## src/rtl/vec_compare_monitor.sv

```systemverilog
// Compares a reference and a device output bundle sample-by-sample during a run and keeps
// per-field error counts, first-mismatch indices and a sample count, readable via rd_sel.
module vec_compare_monitor #(
  parameter int unsigned CNT_W = 16
) (
  input  logic             clk,
  input  logic             areset_n,
  input  logic             start,
  input  logic             stop,
  input  logic             sample_valid,
  input  logic [2:0]       outv_ref,
  input  logic             o2_ref,
  input  logic             o1_ref,
  input  logic             o0_ref,
  input  logic [2:0]       outv_dut,
  input  logic             o2_dut,
  input  logic             o1_dut,
  input  logic             o0_dut,
  input  logic [3:0]       rd_sel,
  output logic [CNT_W-1:0] rd_data,
  output logic             busy,
  output logic             done,
  output logic             mismatch,
  output logic             overflow
);

  typedef enum logic [1:0] {StIdle, StRun, StDone} state_e;

  localparam logic [CNT_W-1:0] CntMax = '1;

  // Slot 0 is the total, slots 1..4 are outv, o2, o1, o0.
  localparam int unsigned NumCnt = 5;

  state_e                         state_q, state_d;
  logic [CNT_W-1:0]               samples_q, samples_d;
  logic [NumCnt-1:0][CNT_W-1:0]   err_q, err_d;
  logic [NumCnt-1:0][CNT_W-1:0]   first_q, first_d;
  logic                           overflow_q, overflow_d;
  logic                           mismatch_q, mismatch_d;
  logic [CNT_W-1:0]               rd_data_q, rd_data_d;
  logic [NumCnt-1:0]              diff;
  logic                           accept;
  logic                           saturated;

  always_comb begin
    diff[1] = (outv_ref != outv_dut);
    diff[2] = (o2_ref != o2_dut);
    diff[3] = (o1_ref != o1_dut);
    diff[4] = (o0_ref != o0_dut);
    diff[0] = |diff[4:1];
  end

  assign accept    = (state_q == StRun) && sample_valid;
  assign saturated = (samples_q == CntMax);

  always_comb begin
    state_d    = state_q;
    samples_d  = samples_q;
    err_d      = err_q;
    first_d    = first_q;
    overflow_d = overflow_q;
    mismatch_d = 1'b0;

    case (state_q)
      StIdle, StDone: begin
        if (start) begin
          state_d    = StRun;
          samples_d  = '0;
          err_d      = '0;
          first_d    = '1;
          overflow_d = 1'b0;
        end
      end
      StRun: begin
        if (stop) begin
          state_d = StDone;
        end
      end
      default: state_d = StIdle;
    endcase

    if (accept) begin
      if (saturated) begin
        // Dropped sample: not counted, not compared.
        overflow_d = 1'b1;
      end else begin
        samples_d  = samples_q + 1'b1;
        mismatch_d = diff[0];
        for (int i = 0; i < NumCnt; i++) begin
          if (diff[i]) begin
            if (err_q[i] != CntMax) begin
              err_d[i] = err_q[i] + 1'b1;
            end
            if (err_q[i] == '0) begin
              first_d[i] = samples_q;
            end
          end
        end
      end
    end
  end

  always_comb begin
    rd_data_d = '0;
    case (rd_sel)
      4'd0:    rd_data_d = samples_q;
      4'd1:    rd_data_d = err_q[0];
      4'd2:    rd_data_d = err_q[1];
      4'd3:    rd_data_d = err_q[2];
      4'd4:    rd_data_d = err_q[3];
      4'd5:    rd_data_d = err_q[4];
      4'd6:    rd_data_d = first_q[0];
      4'd7:    rd_data_d = first_q[1];
      4'd8:    rd_data_d = first_q[2];
      4'd9:    rd_data_d = first_q[3];
      4'd10:   rd_data_d = first_q[4];
      default: rd_data_d = '0;
    endcase
  end

  always_ff @(posedge clk or negedge areset_n) begin
    if (!areset_n) begin
      state_q    <= StIdle;
      samples_q  <= '0;
      err_q      <= '0;
      first_q    <= '1;
      overflow_q <= 1'b0;
      mismatch_q <= 1'b0;
      rd_data_q  <= '0;
    end else begin
      state_q    <= state_d;
      samples_q  <= samples_d;
      err_q      <= err_d;
      first_q    <= first_d;
      overflow_q <= overflow_d;
      mismatch_q <= mismatch_d;
      rd_data_q  <= rd_data_d;
    end
  end

  assign rd_data  = rd_data_q;
  assign busy     = (state_q == StRun);
  assign done     = (state_q == StDone);
  assign mismatch = mismatch_q;
  assign overflow = overflow_q;

endmodule

```

## config.mk

```make
export PLATFORM = ihp-sg13g2
export DESIGN_NAME = vec_compare_monitor
export DESIGN_NICKNAME = d
export VERILOG_FILES = /design/src/rtl/vec_compare_monitor.sv
export SDC_FILE = /design/constraint.sdc
export NUM_CORES = 1
export LEC_CHECK = 0
export ABC_AREA = 1
export CAP_MARGIN = 20
export CORE_MARGIN = 17
export CORE_UTILIZATION = 25
export DETAILED_ROUTE_END_ITERATION = 7
export DONT_BUFFER_PORTS = 1
export PLACE_DENSITY = 0.5
export SLEW_MARGIN = 15
export SYNTH_ARGS = -nofsm -noshare
export SYNTH_HDL_FRONTEND = slang
export SYNTH_SLANG_ARGS = --single-unit
```

## constraint.sdc

```tcl
create_clock -name clk -period 3.6 [get_ports clk]
set_input_delay 0.72 -clock clk [delete_from_list [all_inputs] [get_ports clk]]
set_output_delay 0.72 -clock clk [all_outputs]
set_load 0.01 [all_outputs]
```

==> results of run 1 <==
## path summary, 6_finish.rpt
| kind | cells after the start | slack (ns) | endpoint |
|---|---|---|---|
| max | 14 | 0.75 | first_q[65] |
| min | 2 | 0.29 | first_q[24] |
| max reg2reg | 14 | 0.75 | first_q[65] |
| min reg2reg | 2 | 0.29 | first_q[24] |
| max in group asynchronous | 0 | 2.64 | err_q[69] |
| min in group asynchronous | 0 | 0.58 | rd_data[2] |
## area by class of cell
cell class                      instances  area [µm²]  area share
Clock buffer                           49        2223     0.09861
Inverter                              139       805.6     0.03574
Timing Repair Buffer                   85       616.9     0.02737
Multi-Input combinational cell       1069        9272      0.4113
Sequential cell                       196        9602      0.4260
Clock inverter                          4       21.77   0.0009659
## power breakdown
group	total [mW]	switching, mW	internal, mW
registers	3.70	0.211	3.49
logic	0.768	0.502	0.266
clock network	2.81	0.826	1.98
total	7.28	1.54	5.73
## kinds of logic after synthesis
family / after synthesis
compound gates: 182
simple gates: 842
buf+inv: 222
xor+xnor: 45
flops: 196
## registers in the layout, indices dropped and copies added (netlist names)
name,flops
rd_data,16
mismatch,1
err_q,80
samples_q,16
first_q,80
overflow,1
state_q,2
## cells in the final DEF, fill, tap and decap left out
cell	instances
nand2_1	343
nor2_1	249
dfrbpq_1	196
inv_1	134
buf_1	85
o21ai_1	76
nand3_1	60
a21oi_1	57
buf_16	49
xnor2_1	42
nor3_1	34
nor4_1	30
nor2b_1	30
nand2b_1	28
nand4_1	26
a22oi_1	26
nor2_2	25
a221oi_1	13
nor3_2	11
a21oi_2	7
inv_2	6
nand2_2	5
xor2_1	3
inv_8	3
a21o_1	3
and2_1	1
## synth_stat cells
cell        n  share of area
buf_2      10         0.0044
o21ai_1    76          0.033
nor2b_1    30          0.013
inv_8       3         0.0026
a22oi_1    26          0.014
a21oi_1    57          0.025
nand3_1    60          0.026
a221oi_1   13         0.0091
nand2b_1   28          0.012
xor2_1      3         0.0021
nor4_1     30          0.016
buf_8      20          0.023
buf_1      41          0.014
a21o_1      3         0.0018
nand2_2     5         0.0026
nor3_1     34          0.015
and2_1      1        0.00044
a21oi_2     7         0.0049
nand4_1    26          0.014
dfrbpq_1  196           0.46
inv_1     130          0.034
nand2_1   343           0.12
xnor2_1    42          0.029
buf_4      12         0.0084
nor3_2     11         0.0087
nor2_1    249          0.087
inv_2       6         0.0021
nor2_2     25          0.013
## metal layers
metal	wire length, µm	global-route usage	vias to the layer above
Metal1	-	-	5030
Metal5	119	0	-
Metal3	23920	0.1086	233
Metal4	1979	0.002459	16
Metal2	26310	0.1607	4786
## worst reg2reg max path, stage delays in order, from the launching register on
cell and delay (ns):
dfrbpq_1 0.26, nand2_2 0.12, nor3_2 0.15, nand4_1 0.28
nor3_2 0.24, nand3_1 0.22, nor3_2 0.15, nand3_1 0.27
nand2_2 0.17, buf_1 0.20, nor2_2 0.11, buf_1 0.19
buf_1 0.22, a21oi_1 0.11, nor2_1 0.05
==> results.txt, run 1 <==
diode count: 0
hold bufs inserted after CTS: 0
Post-DP Area: 20,300 µm²
crit-path max FO: 8
Seq cells post-synth: 196
Design Area, Final: 22,540 µm²
port buffer count: 0
# fillers: 5,561
Clock Skew: 0.006710 ns
Compound-Gate Fraction of Synth Area: 0.08773
Syn Std Cell Area: 20,710 µm²
xor-xnor portion of the synthesized cell area: 0.03154
clk sinks: 196
area of the core: 81,510 µm²
Rel. slew slack: 0.7895
CTS tree: built
DRT iter0 DRCs: 636
final worst setup slack: 0.7470 ns
die span in x: 321.8 µm
setup_tns: 0 ns
crit-path cells: nand2_2 > nor3_2 > nand4_1 > nor3_2 > nand3_1 > nor3_2 > nand3_1 > nand2_2 > buf_1 > nor2_2 > buf_1 > buf_1 > a21oi_1 > nor2_1
Die Ht: 321.8 µm
critical path's largest stage delay: 0.28 ns
largest net degree at the start of global routing: 197
startpoint types: flop
max-fanout violation count: 1
placed cell count: 1,489
# DRC: 0
Cell Pwr Density: 322.9 nW/µm²
Critical R2R Launch: samples_q[0]
WL final: 52.32 mm
critical path class: reg2reg
final hold vios: 0
Site Rows: 75
initial antenna violation count: 0
synth unique cells: 28
Skew-Pair Late Insertion Delay: 0.30 ns
PostCTS Resize Cnt: 0
largest family of logic cells by synthesized area: simple AND/OR/NAND/NOR gates
Worst-path clk slew: 0.02 ns
Post-layout nets: 1,561
# IOs: 41
hpwl dp: 39.30 mm
Finished Layout Cells: 1,542
failing checks: fanout limit
Setup Fix Bufs, Post-CTS: 0
post-synthesis sequential area ratio: 0.4636
antenna-violating nets left: 0
Worst EP arrival: 3.03 ns
Tot Pwr: 7.278 mW
final period utilization: 0.7925
Pleak: 3787 nW
max_cap viols: 0
Num CTS Buffers: 49
share of cells above drive strength 1: 0.06874
GP Congestion: 0.4615
gr usage total: 0.06666
Die ar.: 103,600 µm²
Via density: 6.527
Simple-Gate Fraction of Synth Area: 0.3283
syn_area_per_cell: 13.93 µm²
Synthesis Warnings: 1
Tap Cells: 0
Pre-antenna DRT Iters: 5
fin crit period: 2.853 ns
Area Overhead vs Synth: 8.821%
# setup viols final: 0
VDD IR max: 5591 µV
Hold WC Path Type: reg2reg
RSZ-0062 raised after global routing: no
pre-CTS setup slack: 0.8696 ns
Slew Limit Fails: 0
Worst-Margin Slew: 0.5279 ns
hold wc startpoint: first_q[24]
clock tree buffer depth: 3
Routed WL per cell: 33.93 µm
Post-Syn Instances: 1,487
first-pass GRT wire length: 77.51 mm
Worst EP required: 3.78 ns
Max Freq: 0.3505 GHz
syn_nets: 1,508
via count: 10.07k
CTS root buf: buf_16
Fin Hold WS: 0.2936 ns
final core area utilization: 0.2765
mux share of post-synthesis cell area: 0
vias in the first global route: 10.14k
Worst setup EP type: flop
run status: finished, violations left
GR Overflow Total: 0
initial core utilization: 0.2541
htree depth: 5
Worst path top cell family by delay: simple AND/OR/NAND/NOR gates
crit path buf inv count: 3
CP Launch Point: samples_q[0]
slowest CP cell: nand4_1
Power figures use the tool's default switching activity.
==> inputs of run 2 (changes only) <==
- PLACE_DENSITY: 0.5 -> 0.51
- clock period: 3.6 -> 2.5 ns (I/O delays scaled with it)
==> run 2 against run 1 <==
Net effect:
- the flow still finishes with violations (fanout limit)
- clock power grew 44%
- sequential power up 44%
- via count up 1.8%
- highest routed layer unchanged
- critical endpoint is now err_q[20]
- combinational power up 47%
- worst hold slack got worse by 0.0042 ns
- die area unchanged
- fmax up 27%
- worst setup slack worse by 0.49 ns
- wire length rose by 0.48%
- non-clock buffer count increased by 30
- critical path type unchanged
- first-iteration DRC count shrank 7.4%
- design area grew 1.2%
==> results.txt, run 2 (synthesis results as in run 1) <==
run status: finished, violations left (unchanged)
failing checks: fanout limit (unchanged)
initial core utilization: 0.2541 (unchanged)
htree depth: 5 (unchanged)
Clock Skew: 0.01063 ns (was 0.006710 ns)
RSZ-0062 raised after global routing: no (unchanged)
GR Overflow Total: 0 (unchanged)
Area Overhead vs Synth: 10.11% (was 8.821%)
Post-DP Area: 20,440 µm² (was 20,300 µm²)
hold bufs inserted after CTS: 0 (unchanged)
gr usage total: 0.06629 (was 0.06666)
Max Freq: 0.4464 GHz (was 0.3505 GHz)
most frequent cells in the layout: nand2_1 (343), nor2_1 (249), dfrbpq_1 (196), inv_1 (134), buf_1 (100) (was nand2_1 (343), nor2_1 (249), dfrbpq_1 (196), inv_1 (134), buf_1 (85))
# DRC: 0 (unchanged)
# setup viols final: 0 (unchanged)
Worst-Margin Slew: 0.5318 ns (was 0.5279 ns)
Worst EP arrival: 2.42 ns (was 3.03 ns)
crit-path cells: nand3_1 > nor3_2 > nand3_1 > nor3_2 > nand3_1 > buf_4 > nor3_2 > nand3_1 > nor3_2 > buf_1 > nor3_1 > nor2_1 (was nand2_2 > nor3_2 > nand4_1 > nor3_2 > nand3_1 > nor3_2 > nand3_1 > nand2_2 > buf_1 > nor2_2 > buf_1 > buf_1 > a21oi_1 > nor2_1)
critical path's largest stage delay: 0.25 ns (was 0.28 ns)
Design Area, Final: 22,810 µm² (was 22,540 µm²)
Skew-Pair Late Insertion Delay: 0.30 ns (about the same)
CP Launch Point: err_q[16] (was samples_q[0])
Setup Fix Bufs, Post-CTS: 0 (unchanged)
Slew Limit Fails: 0 (unchanged)
Clock power frac: 0.385 (about the same)
setup_tns: 0 ns (unchanged)
die span in x: 321.8 µm (unchanged)
max_cap viols: 0 (unchanged)
DRT iter0 DRCs: 589 (was 636)
r2r setup slk: 0.26 ns (was 0.75 ns)
Internal: 8.267 mW (was 5.734 mW)
final period utilization: 0.8960 (was 0.7925)
Pleak: 3757 nW (was 3787 nW)
Pre-antenna DRT Iters: 5 (unchanged)
r2r endpoint: err_q[20] (was first_q[65])
vias in the first global route: 10.07k (was 10.14k)
Finished Layout Cells: 1,572 (was 1,542)
# IOs: 41 (unchanged)
# fillers: 5,615 (was 5,561)
Tot Pwr: 10.49 mW (was 7.278 mW)
hpwl dp: 39.05 mm (was 39.30 mm)
crit-path max FO: 8 (unchanged)
placed cell count: 1,505 (was 1,489)
VDD IR max: 14,250 µV (was 5591 µV)
Metal2 Routed Length: 26.62 mm (was 26.31 mm)
fin crit period: 2.240 ns (was 2.853 ns)
via count: 10.25k (was 10.07k)
critical path class: reg2reg (unchanged)
Worst-path clk slew: 0.02 ns (about the same)
final hold vios: 0 (unchanged)
Fin Hold WS: 0.2894 ns (was 0.2936 ns)
Tap Cells: 0 (unchanged)
share of cells above drive strength 1: 0.07697 (was 0.06874)
startpoint types: flop (unchanged)
first-pass GRT wire length: 77.05 mm (was 77.51 mm)
area of the core: 81,510 µm² (unchanged)
CTS root buf: buf_16 (unchanged)
Regs by FF count: err_q (80), first_q (80) (unchanged)
diode count: 0 (unchanged)
PostCTS Resize Cnt: 0 (unchanged)
largest net degree at the start of global routing: 197 (unchanged)
commonest non-fill, non-tap cell in the layout: nand2_1 (unchanged)
pre-CTS setup slack: 0.1369 ns (was 0.8696 ns)
final worst setup slack: 0.2600 ns (was 0.7470 ns)
Site Rows: 75 (unchanged)
Flop pwr share: 0.508 (was 0.509)
slowest CP cell: dfrbpq_1 (was nand4_1)
WL final: 52.57 mm (was 52.32 mm)
clock tree buffer depth: 3 (unchanged)
Num CTS Buffers: 49 (unchanged)
Rel. slew slack: 0.7879 (was 0.7895)
Worst EP required: 2.68 ns (was 3.78 ns)
port buffer count: 0 (unchanged)
GP Congestion: 0.4921 (was 0.4615)
Routed WL per cell: 33.44 µm (was 33.93 µm)
initial antenna violation count: 1 (was 0)
Cell Pwr Density: 459.9 nW/µm² (was 322.9 nW/µm²)
Worst setup EP type: flop (unchanged)
Die ar.: 103,600 µm² (unchanged)
WL Metal3: 23.58 mm (was 23.92 mm)
Die Ht: 321.8 µm (unchanged)
Gate power share: 0.108 (was 0.106)
Hold WC Path Type: reg2reg (unchanged)
Worst Setup EP: err_q[20] (was first_q[65])
Via density: 6.519 (was 6.527)
final core area utilization: 0.2798 (was 0.2765)
DR WL Metal4: 2.361 mm (was 1.979 mm)
clk sinks: 196 (unchanged)
Reg2Reg Depth: 12 (was 14)
switching fraction of total power: 0.2114 (was 0.2116)
Sw Pwr: 2.217 mW (was 1.540 mW)
Post-layout nets: 1,591 (was 1,561)
Critical R2R Launch: err_q[16] (was samples_q[0])
antenna-violating nets left: 0 (unchanged)
max-fanout violation count: 1 (unchanged)
CTS tree: built (unchanged)
## run 2: layer usage
layer | vias up | track usage | part of all wire
Metal2 | 4858 | 0.1630 | 0.51
Metal4 | 5 | 0.0007376 | 0.045
Metal3 | 289 | 0.1068 | 0.45
Metal1 | 5096 | - | -
Metal5 | - | 0 | 0.00034
## run 2: power groups by stage
stage,Sequential [mW],Clock [mW],Combinational (mW)
finish,5.32,4.04,1.13
floorplan,5.23,0,0.903
global route,5.38,4.18,1.27
global placement,5.35,0,1.12
CTS,5.33,4.06,1.13
detailed placement,5.35,0,1.13
## run 2: final cells by class
cell class,instances,area [µm²],area share
clock inverters,4,21.77,0.0009547
inverters,139,805.6,0.03532
repair buffers,115,883.6,0.03874
multi-input cells,1069,9272,0.4065
flip-flops and latches,196,9602,0.4210
clock buffers,49,2223,0.09745
## run 2: worst min-delay path by stage
stage                      startpoint          end  cells past startpoint
after detailed placement  first_q[20]  first_q[20]                      2
after global placement      err_q[31]    err_q[31]                      2
final                       err_q[31]    err_q[31]                      2
after CTS                        stop   state_q[0]                      1
after global routing             stop   state_q[0]                      1
after floorplan             err_q[31]    err_q[31]                      2
## run 2: worst max-delay path, delay by kind of cell, from the launching register on
| family | cells | cell delay, ns |
|---|---|---|
| buffers and inverters | 2 | 0.33 |
| DFF | 1 | 0.25 |
| and+or+nand+nor | 10 | 1.54 |
==> inputs of run 3 (changes only) <==
- CORE_UTILIZATION: 25 -> 27
- PLACE_DENSITY: 0.51 -> 0.53
==> run 3 against run 2 <==
Net effect:
- the flow still finishes with violations (fanout limit)
- clock skew shrank 0.0018 ns
- count of clock-buffer cells in the layout is the same
- die area shrank 6.6%
- critical path depth shrank 1
- clock power shrank 27%
- global-route usage grew 0.29 points
- combinational power is essentially flat
- non-clock buffer count shrank 2
- sequential power is essentially flat
- power shrank 10%
- critical path type unchanged
- critical endpoint is now err_q[25]
- highest routed layer unchanged
==> results.txt, run 3 (synthesis results as in run 1) <==
run status: finished, violations left (unchanged)
failing checks: fanout limit (unchanged)
gr usage total: 0.06917 (was 0.06629)
critical path class: reg2reg (unchanged)
via count: 10.24k (was 10.25k)
Regs by FF count: err_q (80), first_q (80) (unchanged)
antenna-violating nets left: 0 (unchanged)
Max Freq: 0.4318 GHz (was 0.4464 GHz)
crit-path max FO: 8 (unchanged)
Slew Limit Fails: 0 (unchanged)
CP Launch Point: err_q[16] (unchanged)
die span in x: 311.0 µm (was 321.8 µm)
GR Overflow Total: 0 (unchanged)
VDD IR max: 8700 µV (was 14,250 µV)
htree depth: 5 (unchanged)
final worst setup slack: 0.1842 ns (was 0.2600 ns)
hpwl dp: 38.48 mm (was 39.05 mm)
area of the core: 75,250 µm² (was 81,510 µm²)
Worst EP arrival: 2.59 ns (was 2.42 ns)
Levels on crit path: 11 (was 12)
crit-path cells: nand3_1 > nor3_2 > nand3_1 > nor3_2 > nand3_1 > nor3_2 > nand3_1 > nor3_2 > buf_1 > nor3_1 > nor2_2 (was nand3_1 > nor3_2 > nand3_1 > nor3_2 > nand3_1 > buf_4 > nor3_2 > nand3_1 > nor3_2 > buf_1 > nor3_1 > nor2_1)
Cell Pwr Density: 425.7 nW/µm² (was 459.9 nW/µm²)
Rel. slew slack: 0.7400 (was 0.7879)
slowest CP cell: nand3_1 (was dfrbpq_1)
crit path buf inv count: 1 (was 2)
Worst Setup EP: err_q[25] (was err_q[20])
GP Congestion: 0.4641 (was 0.4921)
# DRC: 0 (unchanged)
grt Metal4 use: 0.0001751 (was 0.0007376)
# IOs: 41 (unchanged)
commonest non-fill, non-tap cell in the layout: nand2_1 (unchanged)
fin crit period: 2.316 ns (was 2.240 ns)
most frequent cells in the layout: nand2_1 (343), nor2_1 (249), dfrbpq_1 (196), inv_1 (134), buf_1 (103) (was nand2_1 (343), nor2_1 (249), dfrbpq_1 (196), inv_1 (134), buf_1 (100))
final period utilization: 0.9263 (was 0.8960)
Tot Pwr: 9.390 mW (was 10.49 mW)
max_cap viols: 0 (unchanged)
register cell area after layout: 9602 µm² (unchanged)
Skew-Pair Late Insertion Delay: 0.39 ns (was 0.30 ns)
vias in the first global route: 10.07k (about the same)
Post-DP Area: 20,420 µm² (was 20,440 µm²)
largest net degree at the start of global routing: 197 (unchanged)
Pleak: 3409 nW (was 3757 nW)
clock tree buffer depth: 3 (unchanged)
max-fanout violation count: 1 (unchanged)
final hold vios: 0 (unchanged)
share of cells above drive strength 1: 0.07389 (was 0.07697)
Area Overhead vs Synth: 6.500% (was 10.11%)
Clock Skew: 0.008836 ns (was 0.01063 ns)
Metal3 usage: 0.1119 (was 0.1068)
WL final: 51.22 mm (was 52.57 mm)
Site Rows: 72 (was 75)
pre-CTS setup slack: 0.1902 ns (was 0.1369 ns)
Die ar.: 96,710 µm² (was 103,600 µm²)
Worst-Margin Slew: 0.6519 ns (was 0.5318 ns)
Hold WC Path Type: in2reg (was reg2reg)
Tap Cells: 0 (unchanged)
port buffer count: 0 (unchanged)
Fin Hold WS: 0.1941 ns (was 0.2894 ns)
CTS tree: built (unchanged)
setup_tns: 0 ns (unchanged)
Via density: 6.519 (about the same)
diode count: 0 (unchanged)
# fillers: 5,098 (was 5,615)
GR peak layer: Metal2 (unchanged)
Worst-path clk slew: 0.03 ns (was 0.02 ns)
CTS root buf: buf_8 (was buf_16)
Setup Fix Bufs, Post-CTS: 0 (unchanged)
DRT iter0 DRCs: 679 (was 589)
Die Ht: 311.0 µm (was 321.8 µm)
Num CTS Buffers: 49 (unchanged)
area of the multi-input gates: 9272 µm² (unchanged)
r2r endpoint: err_q[25] (was err_q[20])
# setup viols final: 0 (unchanged)
Worst path top cell family by delay: simple AND/OR/NAND/NOR gates (unchanged)
Post-layout nets: 1,589 (was 1,591)
critical path's largest stage delay: 0.27 ns (was 0.25 ns)
Worst setup EP type: flop (unchanged)
initial antenna violation count: 0 (was 1)
GRT Metal2 Usage: 0.1705 (was 0.1630)
Routed WL per cell: 32.62 µm (was 33.44 µm)
Sw Pwr: 2.062 mW (was 2.217 mW)
hold bufs inserted after CTS: 0 (unchanged)
Clock power frac: 0.313 (was 0.385)
Design Area, Final: 22,060 µm² (was 22,810 µm²)
Reg2Reg Depth: 11 (was 12)
switching fraction of total power: 0.2196 (was 0.2114)
clk sinks: 196 (unchanged)
r2r setup slk: 0.18 ns (was 0.26 ns)
PostCTS Resize Cnt: 0 (unchanged)
Flop pwr share: 0.566 (was 0.508)
Pre-antenna DRT Iters: 5 (unchanged)
Worst EP required: 2.77 ns (was 2.68 ns)
Gate power share: 0.120 (was 0.108)
initial core utilization: 0.2753 (was 0.2541)
startpoint types: flop (unchanged)
Critical R2R Launch: err_q[16] (unchanged)
Internal: 7.324 mW (was 8.267 mW)
first-pass GRT wire length: 75.77 mm (was 77.05 mm)
-- run 3: changes by cell type in the layout (fill, tap and decap cells not counted) --
cell    delta
buf_2      -4
buf_4      -1
buf_8     +33
buf_16    -33
buf_1      +3
-- run 3: worst min-delay path by stage --
stage | startpoint | to | depth (start not counted)
2_1_floorplan | err_q[31] | err_q[31] | 2
3_3_place_gp | err_q[31] | err_q[31] | 2
4_1_cts | stop | state_q[0] | 1
6_report | stop | state_q[0] | 1
3_5_place_dp | err_q[31] | err_q[31] | 2
5_1_grt | stop | state_q[0] | 1
-- run 3: layout make-up --
type,instances,share of cell area
Inverter,139,0.03652
Clock buffer,49,0.06819
Timing Repair Buffer,113,0.03874
Sequential cell,196,0.4353
Clock inverter,4,0.0009870
Multi-Input combinational cell,1069,0.4203
-- run 3: metal layers --
layer,part of all wire,routed length (µm),up-vias
Metal2,0.50,25580,4804
Metal4,0.045,2282,10
Metal3,0.45,23270,325
Metal5,0.0018,90,-
Metal1,-,-,5096
-- run 3: power groups by stage --
stage | Clock (mW) | Sequential (mW) | Combinational (mW)
floorplan | 0 | 5.23 | 0.903
global placement | 0 | 5.36 | 1.11
detailed placement | 0 | 5.36 | 1.12
CTS | 2.96 | 5.33 | 1.13
global route | 3.09 | 5.38 | 1.28
finish | 2.94 | 5.32 | 1.13
-- run 3: stage by stage --
step / std cells / utilization
3_3_place_gp: 1503 / 0.2712
2_1_floorplan: 1487 / -
3_5_place_dp: 1504 / 0.2713
6_report: 1570 / 0.2932
5_1_grt: 1570 / 0.2932
4_1_cts: 1557 / 0.2916
